===== src/rtl/mem_access_stage.sv =====
// Memory-access stage: turns EX ld/st/wb commands into single-outstanding dmem bus cycles and RF writebacks.
// Latency: ALU writeback 1 cycle; load writeback 1 cycle after dmem_ack; exceptions pulse 1 cycle after command.
// Backpressure: stall_ma holds EX while a bus access is open; commands arriving while busy are dropped and flag overrun_err.
module mem_access_stage #(
    parameter int unsigned ACK_TIMEOUT = 255
) (
    input  logic        clk,
    input  logic        rst,
    input  logic        cmd_ld_ma,
    input  logic        cmd_st_ma,
    input  logic        wbk_rd_reg_ma,
    input  logic [4:0]  rd_adr_ma,
    input  logic [31:0] rd_data_ma,
    input  logic [31:0] st_data_ma,
    input  logic [2:0]  ldst_code_ma,
    output logic        dmem_req,
    output logic        dmem_we,
    output logic [29:0] dmem_adr,
    output logic [3:0]  dmem_be,
    output logic [31:0] dmem_wdata,
    input  logic        dmem_ack,
    input  logic [31:0] dmem_rdata,
    output logic        stall_ma,
    output logic        wbk_rd_reg_wb,
    output logic [4:0]  rd_adr_wb,
    output logic [31:0] rd_data_wb,
    output logic        misalign_exc,
    output logic        bus_err,
    output logic [31:0] fault_adr,
    output logic        overrun_err
);
    localparam int unsigned CNT_W = (ACK_TIMEOUT < 2) ? 1 : $clog2(ACK_TIMEOUT + 1);

    typedef enum logic {S_IDLE = 1'b0, S_BUS = 1'b1} state_t;

    state_t            state_q, state_d;
    logic [CNT_W-1:0]  cnt_q, cnt_d;
    logic              req_q, req_d, we_q, we_d;
    logic [29:0]       adr_q, adr_d;
    logic [1:0]        lo_q, lo_d;
    logic [3:0]        be_q, be_d;
    logic [31:0]       wdata_q, wdata_d;
    logic [2:0]        code_q, code_d;
    logic [4:0]        rd_q, rd_d;
    logic              wbk_q, wbk_d;
    logic              wb_q, wb_d;
    logic [4:0]        rd_wb_q, rd_wb_d;
    logic [31:0]       data_wb_q, data_wb_d;
    logic              mis_q, mis_d, berr_q, berr_d;
    logic [31:0]       fault_q, fault_d;
    logic              ovr_q, ovr_d;
    logic              ld_done_q, ld_done_d;

    logic              is_ldst, cmd_any, code_ok, align_ok, legal, accept, tmo_hit;
    logic [3:0]        be_calc;
    logic [31:0]       wdata_calc, ld_val;
    logic [7:0]        ld_byte;
    logic [15:0]       ld_half;
    logic [CNT_W-1:0]  cnt_inc;

    // Decode the incoming command: legality, byte enables and replicated store data
    always_comb begin
        is_ldst    = cmd_ld_ma | cmd_st_ma;
        cmd_any    = is_ldst | wbk_rd_reg_ma;
        code_ok    = 1'b0;
        align_ok   = 1'b0;
        be_calc    = 4'b1111;
        wdata_calc = st_data_ma;
        case (ldst_code_ma)
            3'b000, 3'b001, 3'b010: code_ok = 1'b1;
            3'b100, 3'b101:         code_ok = cmd_ld_ma;   // unsigned widths exist for loads only
            default:                code_ok = 1'b0;
        endcase
        case (ldst_code_ma[1:0])
            2'b00: begin
                align_ok   = 1'b1;
                be_calc    = 4'b0001 << rd_data_ma[1:0];
                wdata_calc = {4{st_data_ma[7:0]}};
            end
            2'b01: begin
                align_ok   = ~rd_data_ma[0];
                be_calc    = rd_data_ma[1] ? 4'b1100 : 4'b0011;
                wdata_calc = {2{st_data_ma[15:0]}};
            end
            2'b10:   align_ok = (rd_data_ma[1:0] == 2'b00);
            default: align_ok = 1'b0;
        endcase
        legal = code_ok & align_ok;
    end

    // Select the addressed lane of the read data and extend it to 32 bits
    always_comb begin
        ld_half = lo_q[1] ? dmem_rdata[31:16] : dmem_rdata[15:0];
        case (lo_q)
            2'd0:    ld_byte = dmem_rdata[7:0];
            2'd1:    ld_byte = dmem_rdata[15:8];
            2'd2:    ld_byte = dmem_rdata[23:16];
            default: ld_byte = dmem_rdata[31:24];
        endcase
        case (code_q[1:0])
            2'b00:   ld_val = code_q[2] ? {24'd0, ld_byte} : {{24{ld_byte[7]}}, ld_byte};
            2'b01:   ld_val = code_q[2] ? {16'd0, ld_half} : {{16{ld_half[15]}}, ld_half};
            default: ld_val = dmem_rdata;
        endcase
    end

    assign stall_ma = (state_q == S_BUS) | ((state_q == S_IDLE) & is_ldst & legal);
    // The cycle a load result leaves the stage is still busy for new commands
    assign accept   = (state_q == S_IDLE) & ~ld_done_q;
    assign cnt_inc  = cnt_q + 1'b1;
    assign tmo_hit  = (ACK_TIMEOUT != 0) && (cnt_inc == CNT_W'(ACK_TIMEOUT));

    // Next-state: command acceptance in IDLE, ack/timeout handling in BUS
    always_comb begin
        state_d   = state_q;
        cnt_d     = cnt_q;
        req_d     = req_q;
        we_d      = we_q;
        adr_d     = adr_q;
        lo_d      = lo_q;
        be_d      = be_q;
        wdata_d   = wdata_q;
        code_d    = code_q;
        rd_d      = rd_q;
        wbk_d     = wbk_q;
        wb_d      = 1'b0;
        rd_wb_d   = rd_wb_q;
        data_wb_d = data_wb_q;
        mis_d     = 1'b0;
        berr_d    = 1'b0;
        fault_d   = fault_q;
        ld_done_d = 1'b0;
        // Sticky: command while busy, or a store colliding with a load
        ovr_d     = ovr_q | (cmd_any & ~accept) | (accept & cmd_ld_ma & cmd_st_ma);
        case (state_q)
            S_IDLE: begin
                if (accept && cmd_any) begin
                    if (is_ldst) begin
                        if (legal) begin
                            state_d = S_BUS;
                            cnt_d   = '0;
                            req_d   = 1'b1;
                            we_d    = ~cmd_ld_ma;
                            adr_d   = rd_data_ma[31:2];
                            lo_d    = rd_data_ma[1:0];
                            be_d    = be_calc;
                            wdata_d = wdata_calc;
                            code_d  = ldst_code_ma;
                            rd_d    = rd_adr_ma;
                            wbk_d   = wbk_rd_reg_ma;
                        end else begin
                            mis_d   = 1'b1;
                            fault_d = rd_data_ma;
                        end
                    end else begin
                        wb_d      = (rd_adr_ma != 5'd0);
                        rd_wb_d   = rd_adr_ma;
                        data_wb_d = rd_data_ma;
                    end
                end
            end
            S_BUS: begin
                if (dmem_ack) begin
                    state_d = S_IDLE;
                    req_d   = 1'b0;
                    if (!we_q) begin
                        wb_d      = wbk_q & (rd_q != 5'd0);
                        rd_wb_d   = rd_q;
                        data_wb_d = ld_val;
                        ld_done_d = 1'b1;
                    end
                end else if (tmo_hit) begin
                    state_d = S_IDLE;
                    req_d   = 1'b0;
                    berr_d  = 1'b1;
                    fault_d = {adr_q, lo_q};
                end else begin
                    cnt_d = cnt_inc;
                end
            end
            default: state_d = S_IDLE;
        endcase
    end

    // State and registered outputs; reset clears everything including an open access
    always_ff @(posedge clk) begin
        if (rst) begin
            state_q   <= S_IDLE;
            cnt_q     <= '0;
            req_q     <= 1'b0;
            we_q      <= 1'b0;
            adr_q     <= '0;
            lo_q      <= '0;
            be_q      <= '0;
            wdata_q   <= '0;
            code_q    <= '0;
            rd_q      <= '0;
            wbk_q     <= 1'b0;
            wb_q      <= 1'b0;
            rd_wb_q   <= '0;
            data_wb_q <= '0;
            mis_q     <= 1'b0;
            berr_q    <= 1'b0;
            fault_q   <= '0;
            ovr_q     <= 1'b0;
            ld_done_q <= 1'b0;
        end else begin
            state_q   <= state_d;
            cnt_q     <= cnt_d;
            req_q     <= req_d;
            we_q      <= we_d;
            adr_q     <= adr_d;
            lo_q      <= lo_d;
            be_q      <= be_d;
            wdata_q   <= wdata_d;
            code_q    <= code_d;
            rd_q      <= rd_d;
            wbk_q     <= wbk_d;
            wb_q      <= wb_d;
            rd_wb_q   <= rd_wb_d;
            data_wb_q <= data_wb_d;
            mis_q     <= mis_d;
            berr_q    <= berr_d;
            fault_q   <= fault_d;
            ovr_q     <= ovr_d;
            ld_done_q <= ld_done_d;
        end
    end

    assign dmem_req      = req_q;
    assign dmem_we       = we_q;
    assign dmem_adr      = adr_q;
    assign dmem_be       = be_q;
    assign dmem_wdata    = wdata_q;
    assign wbk_rd_reg_wb = wb_q;
    assign rd_adr_wb     = rd_wb_q;
    assign rd_data_wb    = data_wb_q;
    assign misalign_exc  = mis_q;
    assign bus_err       = berr_q;
    assign fault_adr     = fault_q;
    assign overrun_err   = ovr_q;
endmodule


===== config.mk =====
export PLATFORM = asap7
export DESIGN_NAME = mem_access_stage
export DESIGN_NICKNAME = d
export VERILOG_FILES = /design/src/rtl/mem_access_stage.sv
export SDC_FILE = /design/constraint.sdc
export NUM_CORES = 1
export LEC_CHECK = 0
export BUFFER_PORTS_ARGS = -buffer_cell BUFx3_ASAP7_75t_R
export CAP_MARGIN = 20
export CELL_PAD_IN_SITES_DETAIL_PLACEMENT = 1
export CELL_PAD_IN_SITES_GLOBAL_PLACEMENT = 2
export CORE_MARGIN = 1.5
export CORE_UTILIZATION = 37
export CORNER = TC
export DETAILED_ROUTE_END_ITERATION = 10
export GPL_TIMING_DRIVEN = 0
export PLACE_DENSITY_LB_ADDON = 0.12
export SYNTH_ARGS = -nofsm -noshare
export SYNTH_HDL_FRONTEND = slang
export SYNTH_SLANG_ARGS = --single-unit

===== constraint.sdc =====
# times in ps, capacitances in fF
create_clock -name clk -period 418 [get_ports clk]
set_input_delay 62.7 -clock clk [delete_from_list [all_inputs] [get_ports clk]]
set_output_delay 62.7 -clock clk [all_outputs]
set_load 0.5 [all_outputs]

# == After elaboration in Yosys (flattened, before gate mapping) ==
# Index checks and enable logic that the tools add are counted.
# classes
n_addsub,1
multipliers,0
div_mod_pow,0
n_lt_le_gt_ge,0
eq_ne,21
shifts,1
mux,52
bitwise_logic,21
reduce_logical,18
# ops
op,count
32-bit two-way mux,11
32-bit case mux with 2 select lines,4
8-bit two-way mux,5
8-bit case mux with 3 select lines,1
5-bit two-way mux,4
1-bit two-way mux,17
16-bit two-way mux,1
"2-bit inequality test, second input constant",8
8-bit case mux with 2 select lines,1
4-bit AND reduction,3
5-bit case mux with 2 select lines,1
5-bit AND reduction,2
5-bit nonzero test,2
3-bit OR reduction,3
"8-bit by 1-bit adder with 8-bit output, second input constant",1
1-bit AND,8
"8-bit == test, second input constant",1
2-bit logical NOT,4
1-bit NOT,8
1-bit case mux with 2 select lines,4
4-bit case mux with 2 select lines,1
"2-bit by 1-bit == test with 1-bit output, second input constant",3
"3-bit == test, second input constant",2
1-bit bitwise OR,5
other kinds (12),14
# word_totals
ff_bits,162
latch_bits,0
ramBits,0
mem_bits_ro,0
out_inout_bits,142
elab_cells,133
memories,0

# == Longest topological paths before layout ==
# depth
ltp_word,8
ltp_mapped,9
depth_no_buf,5

# == Worst setup path before layout ==
# Ideal clock, no wire load.
# synth_timing
kind,in2reg
from,input ldst_code_ma[0]
to,register adr_q[20] (netlist: dmem_adr[20])
t_arrival_ps,250.1
required_time_ps,397.9
slack_ps,147.8
path_stages,8
cell_sequence,OR2x2 OR3x1 AO21x1 BUFx6f BUFx12f BUFx12f NAND2x1 OA211x2
# synth_between
elab_chain_len,5
# synth_lines
element,line_no,source
start: declaration,15,"input logic [2:0] ldst_code_ma,"
3-bit by 1-bit == test with 1-bit output (tied with other cells),69,case (ldst_code_ma)
3-bit OR reduction or 2-bit OR reduction (tied branches),69,
1-bit case mux with 2 select lines,69,
1-bit AND *,88,legal = code_ok & align_ok;
4-bit AND reduction (no source line) *,n/a,
end signal: assignment,212,adr_q <= adr_d;
end: declaration,39,"logic [29:0] adr_q, adr_d;"
# Every way passes the cells marked *; elsewhere a longest branch is shown, timed or not.
# A chain may end at the register's enable or synchronous reset.

# == Final worst setup path ==
# layout_timing
from,register state_q
to,output stall_ma
# layout_between
elab_chain_len,4
# layout_lines
element,line_no,source
start: declaration,36,"state_t state_q, state_d;"
start signal: assignment,208,state_q <= state_d;
1-bit NOT,n/a,
1-bit AND (2 in a row),107,assign stall_ma = (state_q == S_BUS) | ((state_q == S_IDLE) & is_ldst & legal);
1-bit bitwise OR *,107,
end: declaration,23,"output logic stall_ma,"
# Marked as above.

==> impl_metrics.json <==
{
  "clockBufferDepth": 2,
  "cts_buffers": 17,
  "postCtsHoldBufs": 0,
  "cap_violations": 0,
  "multi_input_area_um2": 65.5,
  "die_h_um": 21.6,
  "grt.m3_usage_pct": 19.6,
  "path_class": "reg2out",
  "place_area_um2": 154,
  "antenna_left": 0,
  "setup_viol": 0,
  "drv_slew": 0,
  "cts_tree": "done",
  "synthArstFlopShare_pct": 0,
  "final_layout_size_suffix_gt1_share_pct": 46.1,
  "die_area_um2": 467,
  "die_x_um": 21.6,
  "relSlewSlack_pct": 73.5,
  "cp-start-kind": "flip-flop",
  "ys_top_cells_by_area": "DFFHQNx1 (37%), OA211x2 (8.3%), AO21x1 (6.6%)",
  "clock_sinks": 162,
  "path_max_fanout": 10,
  "status": "finished, final reports clean",
  "ios": 252,
  "mappedNetlistArea_um2": 128,
  "ir_drop_v": 0.00277,
  "routed_wl_um": 4210,
  "endpoint_kind": "output port",
  "yosys.area.top_type_share_pct": 36.8,
  "synthCells": 1039,
  "gp_routability_congestion": 0.566,
  "syn2layout_area_growth_pct": 25.0,
  "crit_arrival_ps": 297,
  "grtUsagem2_pct": 25.1,
  "grt_max_degree": 17,
  "fmax_mhz": 2780,
  "placed_cells": 1425,
  "core_um2": 341,
  "start_util_pct": 37.6,
  "rsz0062_at_grt": "no",
  "wire_per_inst_um": 2.89,
  "finalHoldViolCount": 0,
  "power_density_nw_per_um2": 8500,
  "final_cell_area_um2": 160,
  "remaining_drc_errors": 0,
  "first_pass_iters": 4,
  "clk_pin_slew_worst_paths_ps": 18,
  "n_antenna_cell": 0,
  "postSynthNetCount": 1149,
  "final_cells": 1457,
  "n_fill_cell": 2343,
  "yosysUniqueCellTypes": 34,
  "post-dp-hpwl_um": 3420,
  "min_period_over_period_pct": 86.1,
  "min_path_type": "in2reg",
  "seq_area_um2": 47.2,
  "grt_pass1_vias": 10000,
  "busiest_layer": "M2",
  "grt_overflow": 0,
  "synth_ff_type": "DFFHQNx1",
  "postCtsSetupBuffers": 0,
  "grt_usage_pct": 10.6,
  "grt_pass1_wl_um": 5990,
  "worst_pin_slew_ps": 84.8,
  "p_leak_nw": 152,
  "synth_top_area_cell": "DFFHQNx1",
  "htreeDepth": 4,
  "fin_nets": 1418,
  "yosys_warnings": 1,
  "period_needed_ps": 360,
  "clock_latency_ps": 86,
  "rr_worst_depth": 7,
  "p_total_mw": 1.36,
  "skew_ps": 6.13,
  "holdPathStages": 2,
  "postSynthAreaPerCell_um2": 0.123,
  "fin_tns_setup_ps": 0,
  "drt-initial-drc-count": 234,
  "synth_seq_cells": 162,
  "cts_root_buffer": "BUFx4",
  "ctsResizeCount": 0,
  "required_ps": 355,
  "port_buffers": 250,
  "ys_seq_area_share_pct": 36.8,
  "globalRoutem4Util_pct": 3.93,
  "num_rows": 68,
  "viasPerCell": 7.43,
  "vias": 10800
}
worst max-delay path: stages, from the launching register on:
cell and delay [ps]:
DFFHQNx1 51, BUFx3 29, BUFx2 39, BUFx2 43, OAI21x1 21, BUFx3 22
metrics by stage:
step / setup slack [ps] / hold WS, ps / utilization, %
CTS: 61.4 / 4.70 / 47.0
detailed placement: 93.3 / 57.1 / 45.2
global route: 46.9 / 1.86 / 47.0
floorplan: 148 / 52.0 / -
global placement: 94.5 / 58.1 / 45.2
finish: 58.0 / 7.25 / 47.0
layout make-up:
class / instances / share of cell area, %
Sequential cell: 162 / 29.5
Clock inverter: 6 / 0.519
Clock buffer: 26 / 3.33
Inverter: 166 / 4.55
Buffer: 91 / 5.14
Timing Repair Buffer: 250 / 13.6
Multi-Input combinational cell: 620 / 40.9
Tap cell: 136 / 2.47
placed cells by master (no fill, tap or decap), types with 5 or more instances in the layout:
| cell | n |
|---|---|
| AO221x1 | 15 |
| DFFHQNx1 | 162 |
| BUFx3 | 266 |
| AOI211x1 | 7 |
| NOR2x1 | 46 |
| BUFx12f | 5 |
| AO31x2 | 6 |
| OR2x2 | 50 |
| BUFx2 | 66 |
| AND2x2 | 38 |
| AO22x1 | 10 |
| AND4x1 | 36 |
| BUFx4f | 5 |
| OR3x1 | 20 |
| OAI21x1 | 9 |
| AOI221x1 | 6 |
| AO211x2 | 16 |
| AND3x1 | 32 |
| BUFx10 | 17 |
| AO32x1 | 27 |
| OA21x2 | 29 |
| OAI22x1 | 5 |
| AO21x1 | 97 |
| INVx1 | 164 |
| NAND2x1 | 66 |
| OA211x2 | 91 |
final timing paths:
check                      from             end  slack (ps)
hold / removal    rd_data_ma[6]     dmem_adr[4]           7
setup reg to reg        state_q  rd_data_wb[28]         106
setup / recovery        state_q        stall_ma          58
hold reg to reg     overrun_err     overrun_err          58
cells in the mapped netlist, types with 2 or more instances:
library cell / number
INVx1: 164
DFFHQNx1: 162
AO21x1: 97
OA211x2: 91
NAND2x1: 66
BUFx2: 63
OR2x2: 50
NOR2x1: 46
AND2x2: 38
AND4x1: 36
AND3x1: 32
OA21x2: 29
AO32x1: 27
OR3x1: 20
AO211x2: 16
BUFx3: 16
AO221x1: 15
AO22x1: 10
OAI21x1: 9
AOI211x1: 7
AO31x2: 6
AOI221x1: 6
BUFx12f: 5
OAI22x1: 5
AOI21x1: 4
BUFx6f: 4
OR4x1: 4
BUFx4f: 3
INVx2: 2
OA22x2: 2
flip-flops by register name (all words and copies together) (netlist names), 2 cells and up:
register,flops
dmem_be,4
cnt_q,8
code_q,3
rd_data_wb,32
dmem_adr,30
lo_q,2
rd_q,5
rd_adr_wb,5
dmem_wdata,32
fault_adr,32
cell families after synthesis:
group,count (synthesis),synth area share (%)
buffers and inverters,257,12.1
AOI/OAI and AO/OA,324,30.3
and+or+nand+nor,296,20.8
DFF,162,36.8
power by group:
group	leakage (nW)	internal (mW)	switching, mW
sequential	36.3	0.520	0.0243
combinational	107	0.188	0.166
clock	8.73	0.273	0.190
per-layer routing:
layer / wire, µm / vias to the layer above
M4: 385 / 169
M5: 223 / 2
M3: 1830 / 627
M6: 0 / 0
M1: - / 4104
M7: 0 / -
M2: 1770 / 5926
Power figures use the tool's default switching activity.
